==> config.mk <==
export PLATFORM = asap7
export DESIGN_NAME = lcd_nibble_driver
export DESIGN_NICKNAME = d
export VERILOG_FILES = /design/src/rtl/lcd_pkg.sv /design/src/rtl/lcd_timer.sv /design/src/rtl/lcd_nibble_driver.sv
export SDC_FILE = /design/constraint.sdc
export NUM_CORES = 1
export LEC_CHECK = 0
export ABC_AREA = 1
export BUFFER_PORTS_ARGS = -buffer_cell BUFx2_ASAP7_75t_R
export CAP_MARGIN = 10
export CELL_PAD_IN_SITES_DETAIL_PLACEMENT = 1
export CELL_PAD_IN_SITES_GLOBAL_PLACEMENT = 1
export CORE_MARGIN = 0.75
export CORE_UTILIZATION = 49
export CORNER = WC
export CTS_CLUSTER_SIZE = 25
export DETAILED_ROUTE_END_ITERATION = 6
export PLACE_DENSITY = 0.9
export SETUP_SLACK_MARGIN = 15.0
export SYNTH_ARGS = -nofsm -noshare
export SYNTH_HDL_FRONTEND = slang
export SYNTH_HIERARCHICAL = 1
export SYNTH_MINIMUM_KEEP_SIZE = 0
export SYNTH_SLANG_ARGS = --single-unit
==> constraint.sdc <==
# times in ps, capacitances in fF
create_clock -name clk -period 2080 [get_ports clk]
set_clock_uncertainty 5 [all_clocks]
set_input_delay 520 -clock clk [delete_from_list [all_inputs] [get_ports clk]]
set_output_delay 520 -clock clk [all_outputs]
set_load 10 [all_outputs]
==> src/rtl/lcd_pkg.sv <==
// Shared types and constants for the HD44780 4-bit nibble driver.
// The init ROM is only replayed in LCD_POWERUP_INIT_EN builds.
package lcd_pkg;

    typedef enum logic [2:0] {
        ST_IDLE,
        ST_PWR,
        ST_SETUP_H,
        ST_EHI_H,
        ST_ELO_H,
        ST_SETUP_L,
        ST_EHI_L,
        ST_WAIT
    } lcd_state_t;

    localparam int LCD_RS_BIT  = 8;
    localparam int LCD_NIB_BIT = 9;

    localparam logic [7:0] CLEAR     = 8'h01;
    localparam logic [7:0] HOME      = 8'h02;
    localparam logic [7:0] FUNC_4BIT = 8'h28;
    localparam logic [7:0] DISP_ON   = 8'h0C;
    localparam logic [7:0] ENTRY     = 8'h06;

    localparam int INIT_LEN = 8;

    // ROM word layout matches in1[9:0]: {nibble_only, rs, byte}
    function automatic logic [9:0] init_word(input logic [2:0] idx);
        case (idx)
            3'd0, 3'd1, 3'd2: return {1'b1, 1'b0, 8'h30};
            3'd3:             return {1'b1, 1'b0, 8'h20};
            3'd4:             return {1'b0, 1'b0, FUNC_4BIT};
            3'd5:             return {1'b0, 1'b0, DISP_ON};
            3'd6:             return {1'b0, 1'b0, CLEAR};
            default:          return {1'b0, 1'b0, ENTRY};
        endcase
    endfunction

    function automatic int imax(input int a, input int b);
        return (a > b) ? a : b;
    endfunction

endpackage

==> src/rtl/lcd_timer.sv <==
// Loadable down-counter that times every FSM state; done while the count is zero.
module lcd_timer #(
    parameter int           W       = 1,
    parameter logic [W-1:0] RST_VAL = '0
) (
    input  logic         clk,
    input  logic         rst,
    input  logic         load,
    input  logic [W-1:0] load_val,
    output logic [W-1:0] value,
    output logic         done
);

    logic [W-1:0] cnt;

    always_ff @(posedge clk or posedge rst) begin
        if (rst) begin
            cnt <= RST_VAL;
        end else if (load) begin
            cnt <= load_val;
        end else if (cnt != '0) begin
            cnt <= cnt - 1'b1;
        end
    end

    assign value = cnt;
    assign done  = (cnt == '0);

endmodule

==> src/rtl/lcd_nibble_driver.sv <==
// Converts CPU words into timed HD44780 4-bit bus cycles (lcd_data/lcd_e/lcd_rs).
// Define LCD_POWERUP_INIT_EN to add the power-up wait and init ROM replay after reset.
module lcd_nibble_driver
    import lcd_pkg::*;
#(
    parameter int T_SETUP   = 2,
    parameter int T_E_HIGH  = 25,
    parameter int T_E_LOW   = 25,
    parameter int T_EXEC    = 2000,
    parameter int T_LONG    = 80000,
    parameter int T_POWERUP = 2000000
) (
    input  logic        clk,
    input  logic        rst,
    input  logic [31:0] in1,
    input  logic        in1_stb,
    output logic        in1_ack,
    output logic [3:0]  lcd_data,
    output logic        lcd_e,
    output logic        lcd_rs,
    output logic        busy
);

    localparam int T_MAX_BUS = imax(imax(imax(T_SETUP, T_E_HIGH), imax(T_E_LOW, T_EXEC)), T_LONG);
`ifdef LCD_POWERUP_INIT_EN
    localparam int T_MAX = imax(T_MAX_BUS, T_POWERUP);
`else
    localparam int T_MAX = T_MAX_BUS;
    localparam int t_powerup_unused = T_POWERUP;
`endif
    localparam int CNT_W = (T_MAX > 1) ? $clog2(T_MAX) : 1;

`ifdef LCD_POWERUP_INIT_EN
    localparam lcd_state_t       RST_STATE = ST_PWR;
    localparam logic [CNT_W-1:0] CNT_RST   = CNT_W'(T_POWERUP - 1);
`else
    localparam lcd_state_t       RST_STATE = ST_IDLE;
    localparam logic [CNT_W-1:0] CNT_RST   = '0;
`endif

    lcd_state_t       state;
    lcd_state_t       nxt;
    logic [9:0]       word;
    logic [9:0]       start_word;
    logic             start;
    logic             load;
    logic [CNT_W-1:0] load_val;
    logic [CNT_W-1:0] cnt_value_unused;
    logic             done;
    logic             in1_hi_unused;

`ifdef LCD_POWERUP_INIT_EN
    logic             init_active;
    logic [2:0]       rom_idx;
`endif

    assign in1_hi_unused = ^in1[31:10];

    // Clear and home need the long execution wait; 0x00 does not
    function automatic logic [CNT_W-1:0] wait_len(input logic [9:0] w);
        if (!w[LCD_RS_BIT] && !w[LCD_NIB_BIT] && (w[7:2] == 6'd0) && (w[7:0] != 8'd0))
            return CNT_W'(T_LONG - 1);
        return CNT_W'(T_EXEC - 1);
    endfunction

    lcd_timer #(
        .W       (CNT_W),
        .RST_VAL (CNT_RST)
    ) u_timer (
        .clk      (clk),
        .rst      (rst),
        .load     (load),
        .load_val (load_val),
        .value    (cnt_value_unused),
        .done     (done)
    );

    always_comb begin
        nxt        = state;
        start      = 1'b0;
        start_word = in1[9:0];
        load       = 1'b0;
        load_val   = '0;
        case (state)
            ST_IDLE: start = in1_stb;
            ST_PWR: begin
                if (done) begin
                    start      = 1'b1;
                    start_word = init_word(3'd0);
                end
            end
            ST_SETUP_H: if (done) begin nxt = ST_EHI_H; load = 1'b1; load_val = CNT_W'(T_E_HIGH - 1); end
            ST_EHI_H:   if (done) begin nxt = ST_ELO_H; load = 1'b1; load_val = CNT_W'(T_E_LOW - 1); end
            ST_ELO_H: begin
                if (done) begin
                    load = 1'b1;
                    if (word[LCD_NIB_BIT]) begin
                        nxt      = ST_WAIT;
                        load_val = wait_len(word);
                    end else begin
                        nxt      = ST_SETUP_L;
                        load_val = CNT_W'(T_SETUP - 1);
                    end
                end
            end
            ST_SETUP_L: if (done) begin nxt = ST_EHI_L; load = 1'b1; load_val = CNT_W'(T_E_HIGH - 1); end
            ST_EHI_L:   if (done) begin nxt = ST_WAIT;  load = 1'b1; load_val = wait_len(word); end
            ST_WAIT: begin
                if (done) begin
                    nxt = ST_IDLE;
`ifdef LCD_POWERUP_INIT_EN
                    if (init_active && (rom_idx != 3'(INIT_LEN - 1))) begin
                        start      = 1'b1;
                        start_word = init_word(rom_idx + 3'd1);
                    end
`endif
                end
            end
            default: nxt = ST_IDLE;
        endcase
        if (start) begin
            nxt      = ST_SETUP_H;
            load     = 1'b1;
            load_val = CNT_W'(T_SETUP - 1);
        end
    end

    always_ff @(posedge clk) begin
        if (start) word <= start_word;
    end

    // Bus outputs are registered; data/rs only move on transitions where E is low
    always_ff @(posedge clk or posedge rst) begin
        if (rst) begin
            state    <= RST_STATE;
            lcd_e    <= 1'b0;
            lcd_data <= 4'd0;
            lcd_rs   <= 1'b0;
`ifdef LCD_POWERUP_INIT_EN
            init_active <= 1'b1;
            rom_idx     <= 3'd0;
`endif
        end else begin
            state <= nxt;
            lcd_e <= (nxt == ST_EHI_H) || (nxt == ST_EHI_L);
            if (start) begin
                lcd_rs   <= start_word[LCD_RS_BIT];
                lcd_data <= start_word[7:4];
            end else if ((state == ST_ELO_H) && (nxt == ST_SETUP_L)) begin
                lcd_data <= word[3:0];
            end
`ifdef LCD_POWERUP_INIT_EN
            if (start && (state == ST_WAIT)) rom_idx <= rom_idx + 3'd1;
            if ((state == ST_WAIT) && (nxt == ST_IDLE)) init_active <= 1'b0;
`endif
        end
    end

    assign in1_ack = (state == ST_IDLE) && in1_stb && !rst;
    assign busy    = (state != ST_IDLE);

endmodule

**Word-level counts from Yosys, hierarchy flattened**

Cells that the tools add are included.

- Register bits after elaboration: 36
- Input bits: 35
- Output and inout port bits: 8
- Word-level logic and storage cells: 71

- Add/subtract/negate cells: 1
- Equal/unequal tests: 10
- Muxes and demuxes: 34
- Reductions and logical operators: 20

Operators by type and width:

| kind | count |
|---|---|
| 17-bit two-way mux | 9 |
| 17-bit case mux with 3 select lines | 1 |
| 3-bit two-way mux | 7 |
| 10-bit two-way mux | 2 |
| 3-bit equality test, second input constant | 6 |
| 3-bit case mux with 6 select lines | 1 |
| 17-bit logical NOT | 1 |
| 17-bit nonzero test | 1 |
| 17-bit by 1-bit subtractor with 17-bit output, second input constant | 1 |
| 3-bit by 2-bit equality test with 1-bit output, second input constant | 3 |
| 1-bit two-way mux | 9 |
| 4-bit two-way mux | 2 |
| 8-bit nonzero test | 1 |
| 1-bit logical AND | 6 |
| 6-bit logical NOT | 1 |
| 5-bit two-way mux | 1 |
| 5-bit OR reduction | 1 |
| 2-bit nonzero test | 2 |
| 3-bit by 1-bit equality test with 1-bit output, second input constant | 1 |
| 1-bit logical NOT | 3 |
| 3-bit logical NOT | 1 |
| 3-bit nonzero test | 1 |
| 3-bit OR reduction | 1 |
| 2-bit two-way mux | 1 |
| 2 further kinds | 2 |

**Longest topological paths before layout**

Gate-level depths: netlist of the first run.

- Depth after elaboration: 14
- Gate-level depth with buffers: 17
- Gate-level depth less buffers: 15

**Modules after synthesis**

The synthesis of the first run kept the hierarchy.

By module, submodules not included:

| module | times used | cells each | area an instance (sq um) | seq. area each (sq um) |
|---|---|---|---|---|
| lcd_timer | 1 | 167 | 20.689 | 6.444 |
| lcd_nibble_driver | 1 | 125 | 15.936 | 6.328 |

**Worst setup path after synthesis of the first run**

OpenSTA, ideal clock, no wires.

- Kind: input to output
- From: in in1_stb
- To: out in1_ack
- Data arrival time: 710.2 ps
- Required time: 1555.0 ps
- Slack: 844.8 ps
- Stages on the path: 4
- Path buffers: 1
- Cell sequence: INVx1 > NOR3x1 > BUFx2 > AND2x2

- Longest elaborated chain between the ends: 2

RTL lines:

| element | RTL line | source |
|---|---|---|
| start, declared | lcd_nibble_driver.sv:16 | `input logic in1_stb,` |
| 1-bit logical AND (2 in a row) | lcd_nibble_driver.sv:159 | `assign in1_ack = (state == ST_IDLE) && in1_stb && !rst;` |
| end, declared | lcd_nibble_driver.sv:17 | `output logic in1_ack,` |

No other way between the ends.

**Final worst setup path of the first run**

Same ends and word-level chain as after synthesis.

==> results of run 1 <==
worst max-delay path: stages:
cell and delay [ps]:
BUFx2_ASAP7_75t_R 20, INVx1_ASAP7_75t_R 18, NOR3x1_ASAP7_75t_R 90, AND2x2_ASAP7_75t_R 59, BUFx2_ASAP7_75t_R 58
where the power goes:
part / leakage (nW) / internal [W] / switching (W)
Combinational: 293 / 0.0000113 / 0.0000162
Clock: 8.49 / 0.00000293 / 0.00000553
Sequential: 88.9 / 0.0000200 / 0.00000567
Total: 390 / 0.0000342 / 0.0000274
cells in the final DEF, fill, tap and decap left out:
| cell type | instances |
|---|---|
| INVx4_ASAP7_75t_R | 1 |
| TIEHIx1_ASAP7_75t_R | 26 |
| INVx1_ASAP7_75t_R | 40 |
| DFFHQNx1_ASAP7_75t_R | 10 |
| OA21x2_ASAP7_75t_R | 4 |
| AND2x4_ASAP7_75t_R | 1 |
| XOR2x2_ASAP7_75t_R | 1 |
| NOR3x1_ASAP7_75t_R | 7 |
| OAI22x1_ASAP7_75t_R | 2 |
| OR2x2_ASAP7_75t_R | 3 |
| NOR2x2_ASAP7_75t_R | 3 |
| NAND2x2_ASAP7_75t_R | 8 |
| AND4x2_ASAP7_75t_R | 1 |
| OR3x1_ASAP7_75t_R | 4 |
| NOR2x1_ASAP7_75t_R | 28 |
| INVx2_ASAP7_75t_R | 3 |
| NAND3x1_ASAP7_75t_R | 3 |
| BUFx2_ASAP7_75t_R | 26 |
| OR4x1_ASAP7_75t_R | 1 |
| BUFx4_ASAP7_75t_R | 1 |
| TIELOx1_ASAP7_75t_R | 2 |
| AO22x1_ASAP7_75t_R | 6 |
| OAI21x1_ASAP7_75t_R | 21 |
| AND4x1_ASAP7_75t_R | 3 |
| AOI21x1_ASAP7_75t_R | 21 |
| AND2x2_ASAP7_75t_R | 11 |
| NAND2x1_ASAP7_75t_R | 61 |
| DFFASRHQNx1_ASAP7_75t_R | 26 |
| AO21x1_ASAP7_75t_R | 6 |
| INVx3_ASAP7_75t_R | 2 |
| AND3x1_ASAP7_75t_R | 3 |
final timing paths:
check / endpoint / cells past startpoint
max: in1_ack / 5
min: word[6] / 1
max reg2reg: u_timer/value[9] / 15
min reg2reg: word[6] / 1
max in group asynchronous: u_timer/value[1] / 2
min in group asynchronous: lcd_rs / 2
stage by stage:
step / utilization (%) / std cells / worst slack, ps / cell area, µm² / total power [W]
after detailed placement: 55.5 / 389 / 787 / 39.9 / 0.0000539
final: 56.4 / 397 / 785 / 40.5 / 0.0000620
after global placement: 55.5 / 389 / 787 / 39.9 / 0.0000533
after global routing: 56.4 / 397 / 772 / 40.5 / 0.0000647
after floorplan: - / 313 / 845 / 37.5 / 0.0000506
after CTS: 56.4 / 397 / 784 / 40.5 / 0.0000622
cell type report:
| type | count | share of cell area (%) |
|---|---|---|
| clock inverter | 2 | 0.360 |
| inverter | 44 | 4.96 |
| multi-input combinational | 198 | 50.8 |
| sequential | 36 | 31.5 |
| tie | 28 | 3.02 |
| clock buffer | 6 | 1.15 |
| tap | 62 | 4.46 |
| timing repair buffer | 21 | 3.78 |
routing by layer:
metal	vias up	share of wire (%)
M4	12	5.1
M7	-	0
M2	1370	42
M1	968	-
M6	0	0
M5	0	1.4
M3	87	51
flip-flops by register name (all words and copies together), names as in the netlist:
register	count
u_timer/value	17
word	10
lcd_data	4
state	3
lcd_e	1
lcd_rs	1
==> flow_summary.json, run 1 <==
{
  "layout.filler_cells": 540,
  "globalRoutem2Util_pct": 20.2,
  "first_element_of_the_critical_path": "in1_stb",
  "routed_via_density": 6.14,
  "routed-wl-m3_um": 328,
  "grt_start_max_net_pins": 20,
  "area_delta_synth_final_pct": 11.2,
  "grt_overflow": 0,
  "ctsHoldBuffers": 0,
  "total_inserted_antenna_cells": 0,
  "timing.final.crit_share_pct": 62.3,
  "syn_avg_cell_area_um2": 0.127,
  "number_of_buffers_added_for_setup_after_cts": 0,
  "min-delay-start": "word[6]",
  "worstMarginPinSlew_ps": 239,
  "netlist_instances": 288,
  "clock_sink_count": 36,
  "max_slew_margin_pct": 25.3,
  "setup_total_negative_slack_ps": 0,
  "drt-pass1-iter-count": 2,
  "seq_area_um2": 12.8,
  "critPathRequiredTime_ps": 1555,
  "power_density_nw_per_um2": 1530,
  "finalHoldWorstSlack_ps": 70.9,
  "yosysWarnings": 33,
  "drc": 0,
  "grt_most_used_layer": "M2",
  "wl_m4_um": 33,
  "clock_root_buffer": "BUFx2_ASAP7_75t_R",
  "period_needed_ps": 1295,
  "fp-row-count": 31,
  "critical_path_capture_point_type": "output pin",
  "timing.final.hold_violations": 0,
  "design.core.area_um2": 71.9,
  "timing_worst_setup_path_type": "primary input to output pin",
  "irDropWorstVdd_mv": 0.362,
  "multiInputGateArea_um2": 20.6,
  "run_status": "complete, no violations",
  "worst_ep_arrival_time_ps": 770,
  "r2r_setup_slack_ps": 1052,
  "finalMaxSlewViolations": 0,
  "r2r-start": "u_timer/value[0]",
  "h_tree_depth_reported_by_cts": 2,
  "mappedNetlistArea_um2": 36.5,
  "antenna_violating_nets_post_route": 0,
  "layout.nets": 369,
  "die_width_um": 10.1,
  "cts_made_buffers": 5,
  "clk_pin_slew_worst_paths_ps": 54,
  "ios": 43,
  "setup_viol_count_final": 0,
  "hp-class": "flip-flop to flip-flop",
  "total_grt_usage_pct": 8.34,
  "postCtsResizedCells": 0,
  "clk_latency_ps": 79,
  "fmax_mhz": 772,
  "share_of_post_route_cells_with_drive_strength_above_1_pct": 19.4,
  "power.leakage_nw": 390,
  "globalRoutem3Util_pct": 16.8,
  "first_global_vias": 2437,
  "start_util_pct": 50.7,
  "chipHeight_um": 10.1,
  "m2Wirelength_um": 271,
  "timing.critical_path.fanout_max": 15,
  "initialDrtViolationCount": 60,
  "cts_tree": "done",
  "gp_congestion": 0.547,
  "wl_per_cell_um": 1.62,
  "dp_hpwl_um": 495,
  "design.die.area_um2": 102,
  "rsz0062_at_grt": "no",
  "wl_um": 643,
  "grt_first_pass_wirelength_mm": 1.09,
  "detailroute.via_count": 2437,
  "startpoint_type": "primary input",
  "portBuffers": 20,
  "grtUsagem4_pct": 1.66,
  "cap_violations": 0,
  "cts-root-to-sink-buffers": 2
}
(Power assumes the default switching activity.)
==> run 2, diff against run 1 <==
--- a/config.mk
+++ b/config.mk
@@ -5,17 +5,17 @@
 export SDC_FILE = /design/constraint.sdc
 export NUM_CORES = 1
 export LEC_CHECK = 0
-export ABC_AREA = 1
+export ABC_AREA = 0
 export BUFFER_PORTS_ARGS = -buffer_cell BUFx2_ASAP7_75t_R
 export CAP_MARGIN = 10
 export CELL_PAD_IN_SITES_DETAIL_PLACEMENT = 1
 export CELL_PAD_IN_SITES_GLOBAL_PLACEMENT = 1
 export CORE_MARGIN = 0.75
-export CORE_UTILIZATION = 49
+export CORE_UTILIZATION = 45
 export CORNER = WC
 export CTS_CLUSTER_SIZE = 25
 export DETAILED_ROUTE_END_ITERATION = 6
-export PLACE_DENSITY = 0.9
+export PLACE_DENSITY = 0.84
 export SETUP_SLACK_MARGIN = 15.0
 export SYNTH_ARGS = -nofsm -noshare
 export SYNTH_HDL_FRONTEND = slang
==> constraint.sdc (replaced) <==
# times in ps, capacitances in fF
create_clock -name clk -period 1240 [get_ports clk]
set_clock_uncertainty 5 [all_clocks]
set_input_delay 310 -clock clk [delete_from_list [all_inputs] [get_ports clk]]
set_output_delay 310 -clock clk [all_outputs]
set_load 10 [all_outputs]
==> run 2 against run 1 <==
  * Highest routed layer unchanged
  * Sequential power increased by 68%
  * Area after synthesis is 15% lower
  * Flip-flop and latch count is the same
  * Non-clock buffer count is 1 lower
  * Routed wire length down 14%
  * Power is 55% higher
==> flow_summary.json, run 2 <==
{
  "run_status": "complete, no violations",
  "cts_tree": "done",
  "max_slew_margin_pct": 29.1,
  "setup_total_negative_slack_ps": 0,
  "fmax_mhz": 1170,
  "grt_start_max_net_pins": 21,
  "fp-row-count": 30,
  "dp_hpwl_um": 399,
  "wl_um": 554,
  "mappedNetlistArea_um2": 31.0,
  "startpoint_type": "primary input",
  "share_of_post_route_cells_with_drive_strength_above_1_pct": 31.7,
  "total_power_w": 0.0000959,
  "total_inserted_antenna_cells": 0,
  "timing_worst_setup_path_type": "primary input to output pin",
  "detailroute.via_count": 2079,
  "clock_sink_count": 36,
  "finalMaxSlewViolations": 0,
  "timing.final.crit_share_pct": 68.7,
  "largest_register_ff_count": 17,
  "design.core.area_um2": 66.9,
  "worst_ep_arrival_time_ps": 537,
  "antenna_violating_nets_post_route": 0,
  "die_width_um": 9.80,
  "power.leakage_nw": 336,
  "final_standard_cell_utilization_of_the_core_pct": 52.3,
  "gp_congestion": 0.559,
  "cts-root-to-sink-buffers": 2,
  "ctsHoldBuffers": 0,
  "postCtsResizedCells": 0,
  "critPathRequiredTime_ps": 925,
  "portBuffers": 20,
  "drt-pass1-iter-count": 3,
  "number_of_buffers_added_for_setup_after_cts": 0,
  "grt_first_pass_wirelength_um": 939,
  "design.die.area_um2": 96.1,
  "netlist_instances": 212,
  "total_grt_usage_pct": 7.51,
  "most-common-layout-cells": "BUFx2_ASAP7_75t_R (26), DFFASRHQNx1_ASAP7_75t_R (26), TIEHIx1_ASAP7_75t_R (26), INVx1_ASAP7_75t_R (25), AO21x1_ASAP7_75t_R (23)",
  "dpl_cell_area_um2": 34.0,
  "first_global_vias": 2064,
  "ios": 43,
  "grt_overflow": 0,
  "syn_avg_cell_area_um2": 0.146,
  "timing.critical_path.fanout_max": 13,
  "worstMarginPinSlew_ps": 227,
  "initialDrtViolationCount": 59,
  "rsz0062_at_grt": "no",
  "routed_via_density": 6.66,
  "period_needed_ps": 852,
  "layout.nets": 286,
  "hp-class": "flip-flop to flip-flop",
  "layout.filler_cells": 437,
  "clk_pin_slew_worst_paths_ps": 54,
  "irDropWorstVdd_mv": 0.674,
  "yosysWarnings": 33,
  "area_delta_synth_final_pct": 12.9,
  "cts_made_buffers": 5,
  "setup_viol_count_final": 0,
  "power_density_nw_per_um2": 2740,
  "stdcell_area_um2": 35.0,
  "chipHeight_um": 9.80,
  "timing.final.hold_violations": 0,
  "clock_root_buffer": "BUFx2_ASAP7_75t_R",
  "drc": 0,
  "h_tree_depth_reported_by_cts": 2,
  "start_util_pct": 46.3,
  "clk_latency_ps": 81,
  "cap_violations": 0,
  "critical_path_capture_point_type": "output pin",
  "wl_per_cell_um": 1.78
}
-- run 2: per-layer routing --
layer	global-route usage (%)	part of all wire, %	vias up	routed length (µm)
M1	-	-	797	-
M3	15.8	53	84	296
M2	16.5	40	1176	219
M6	0	0	0	0
M7	0	0	-	0
M5	2.06	2.2	0	12
M4	1.97	4.7	22	26
-- run 2: worst paths after layout --
| check | start | endpoint | slack (ps) | depth (start not counted) |
|---|---|---|---|---|
| hold / removal | word[7] | word[7] | 73 | 1 |
| min in group asynchronous | rst | lcd_data[3] | 249 | 2 |
| max in group asynchronous | rst | u_timer/value[2] | 902 | 2 |
| setup reg to reg | u_timer/value[0] | u_timer/value[14] | 496 | 9 |
| hold reg to reg | word[7] | word[7] | 73 | 1 |
| setup / recovery | in1_stb | in1_ack | 388 | 4 |
-- run 2: metrics by stage --
stage,setup slack (ps),std cells,hold WS [ps]
after floorplan,445,237,69.1
after global placement,386,304,72.1
after detailed placement,386,304,72.9
after CTS,386,312,72.2
after global routing,380,312,74.5
final,388,312,72.6
-- run 2: final cells by class --
type	count	area (µm²)	share of cell area (%)
inverters	26	1.15	3.29
flip-flops and latches	36	12.8	36.5
well taps	60	1.75	5.00
clock buffers	8	0.991	2.83
multi-input cells	134	15.7	44.8
tie cells	28	1.22	3.50
repair buffers	20	1.46	4.16
-- run 2: worst max-delay path, cell delays in order --
cell and delay [ps]:
BUFx2_ASAP7_75t_R 26, AND4x2_ASAP7_75t_R 92, AND2x2_ASAP7_75t_R 49, BUFx2_ASAP7_75t_R 58
-- run 2: power breakdown --
part           switching [W]  internal, W
clock network     0.00000929    0.0000113
registers         0.00000802    0.0000353
logic              0.0000129    0.0000188
==> run 3, diff against run 2 <==
--- a/config.mk
+++ b/config.mk
@@ -5,7 +5,7 @@
 export SDC_FILE = /design/constraint.sdc
 export NUM_CORES = 1
 export LEC_CHECK = 0
-export ABC_AREA = 0
+export ABC_AREA = 1
 export BUFFER_PORTS_ARGS = -buffer_cell BUFx2_ASAP7_75t_R
 export CAP_MARGIN = 10
 export CELL_PAD_IN_SITES_DETAIL_PLACEMENT = 1
==> constraint.sdc (replaced) <==
# times in ps, capacitances in fF
create_clock -name clk -period 850 [get_ports clk]
set_clock_uncertainty 5 [all_clocks]
set_input_delay 212.5 -clock clk [delete_from_list [all_inputs] [get_ports clk]]
set_output_delay 212.5 -clock clk [all_outputs]
set_load 10 [all_outputs]
==> run 3 against run 2 <==
  * Combinational power increased by 110%
  * Cell area increased by 18%
  * Sequential power increased by 45%
  * First-iteration DRC count decreased by 66%
  * Via count increased by 15%
  * Routed wire length increased by 18%
  * Sequential share of layout area decreased by 5.6 points
  * Highest routed layer unchanged
  * Worst hold slack got worse by 1.8 ps
  * Die area increased by 15%
==> flow_summary.json, run 3 (synthesis gave the netlist of run 1 again) <==
{
  "run_status": "complete, no violations",
  "r2r-start": "u_timer/value[0]",
  "layout.nets": 372,
  "total_grt_usage_pct": 7.81,
  "initialDrtViolationCount": 20,
  "ctsHoldBuffers": 0,
  "reg2regPathDepth": 16,
  "largest_register_ff_count": 17,
  "timing_worst_setup_path_type": "flip-flop to flip-flop",
  "gp_congestion": 0.553,
  "cts-root-to-sink-buffers": 2,
  "layout.cells.most_common": "NAND2x1_ASAP7_75t_R",
  "design.core.area_um2": 79.9,
  "ios": 43,
  "wl_um": 651,
  "clk_pin_slew_worst_paths_ps": 59,
  "timing.critical_path.fanout_max": 16,
  "postCtsResizedCells": 0,
  "rsz0062_at_grt": "no",
  "die_width_um": 10.5,
  "grt_overflow": 0,
  "wl_per_cell_um": 1.61,
  "setup_total_negative_slack_ps": 0,
  "place.detailed.instances": 396,
  "finalMaxSlewViolations": 0,
  "drt-pass1-iter-count": 4,
  "cts_made_buffers": 5,
  "irDropWorstVdd_mv": 0.824,
  "power_density_nw_per_um2": 3930,
  "total_power_w": 0.000162,
  "area_delta_synth_final_pct": 13.4,
  "timing.final.hold_violations": 0,
  "critPathRequiredTime_ps": 895,
  "critical_path_capture_point_type": "flip-flop",
  "share_of_post_route_cells_with_drive_strength_above_1_pct": 20.1,
  "hp-class": "flip-flop to flip-flop",
  "max_slew_margin_pct": 23.9,
  "most-common-layout-cells": "NAND2x1_ASAP7_75t_R (61), INVx1_ASAP7_75t_R (40), NOR2x1_ASAP7_75t_R (28), BUFx2_ASAP7_75t_R (28)",
  "worst_ep_arrival_time_ps": 829,
  "finalHoldWorstSlack_ps": 70.8,
  "detailroute.via_count": 2398,
  "h_tree_depth_reported_by_cts": 2,
  "antenna_violating_nets_post_route": 0,
  "worstMarginPinSlew_ps": 244,
  "drc": 0,
  "first_element_of_the_critical_path": "u_timer/value[0]",
  "worstSetupEndpoint": "u_timer/value[9]",
  "startpoint_type": "flip-flop",
  "regToRegEndpoint": "u_timer/value[9]",
  "clock_sink_count": 36,
  "setup_viol_count_final": 0,
  "period_needed_ps": 785,
  "finalNonFillerCells": 404,
  "design.die.area_um2": 110,
  "fp-row-count": 33,
  "timing.final.crit_share_pct": 92.3,
  "cts_tree": "done",
  "power.leakage_nw": 408,
  "number_of_buffers_added_for_setup_after_cts": 0,
  "portBuffers": 20,
  "r2r_setup_slack_ps": 65,
  "clk_latency_ps": 81,
  "dp_hpwl_um": 516,
  "fmax_mhz": 1270,
  "grt_start_max_net_pins": 19,
  "total_inserted_antenna_cells": 0,
  "clock_root_buffer": "BUFx2_ASAP7_75t_R",
  "cap_violations": 0,
  "chipHeight_um": 10.5,
  "grt_first_pass_wirelength_mm": 1.11,
  "first_global_vias": 2450,
  "start_util_pct": 45.6,
  "routed_via_density": 5.94
}
==> run 3: cell count changes in the layout (fill, tap and decap cells not counted), sizes merged, moves of 5 or more <==
cell   delta
OAI21    +16
AOI21    +16
NOR2     +28
AO32      -5
NAND2    +61
AO21     -17
AND3      -9
OA211     -6
INV      +19
XNOR2    -10
NOR3      +7
==> run 3: worst min path at each step <==
stage,from,endpoint,slack (ps),cells after the start
after floorplan,word[6],word[6],69,1
after global placement,word[4],word[4],71,1
after detailed placement,word[4],word[4],72,1
after CTS,word[4],word[4],71,1
after global routing,word[4],word[4],72,1
final,word[4],word[4],71,1
==> run 3: metrics by stage <==
stage	util, %	worst slack (ps)	instance area (µm²)
floorplan	-	41.1	37.5
global placement	50.4	74.7	40.3
detailed placement	50.4	69.6	40.3
CTS	51.8	60.9	41.3
global route	51.8	22.1	41.3
finish	51.8	65.3	41.3
==> run 3: cell type report <==
| cell class | instances | area [µm²] |
|---|---|---|
| Inverter | 44 | 2.01 |
| Clock buffer | 7 | 1.01 |
| Multi-Input combinational cell | 198 | 20.6 |
| Fill cell | 564 | 38.5 |
| Tap cell | 66 | 1.92 |
| Timing Repair Buffer | 24 | 1.76 |
| Tie cell | 28 | 1.22 |
| Sequential cell | 36 | 12.8 |
| Clock inverter | 1 | 0.0729 |
==> run 3: critical path: stages, from the launching register on <==
cell	delay, ps
DFFASRHQNx1_ASAP7_75t_R	133
NAND2x2_ASAP7_75t_R	55
NOR2x2_ASAP7_75t_R	45
NAND2x1_ASAP7_75t_R	53
NOR3x1_ASAP7_75t_R	42
AND3x1_ASAP7_75t_R	53
NAND2x1_ASAP7_75t_R	38
NOR2x1_ASAP7_75t_R	42
INVx1_ASAP7_75t_R	29
OAI21x1_ASAP7_75t_R	30
INVx4_ASAP7_75t_R	27
OAI21x1_ASAP7_75t_R	27
INVx2_ASAP7_75t_R	17
BUFx3_ASAP7_75t_R	64
OR2x2_ASAP7_75t_R	52
OAI21x1_ASAP7_75t_R	19
NOR2x1_ASAP7_75t_R	17
==> run 3: power by group <==
group	switching (W)	total [W]	internal (W)
registers	0.0000137	0.0000629	0.0000490
clock network	0.0000141	0.0000324	0.0000182
logic	0.0000394	0.0000673	0.0000276
==> run 3: routing by layer <==
layer | up-vias | GRT usage, % | wire length, µm
M1 | 974 | - | -
M2 | 1346 | 18.2 | 272
M3 | 63 | 16.4 | 342
M4 | 15 | 1.54 | 26
M5 | 0 | 1.65 | 9
M6 | 0 | 0 | 0
M7 | - | 0 | 0
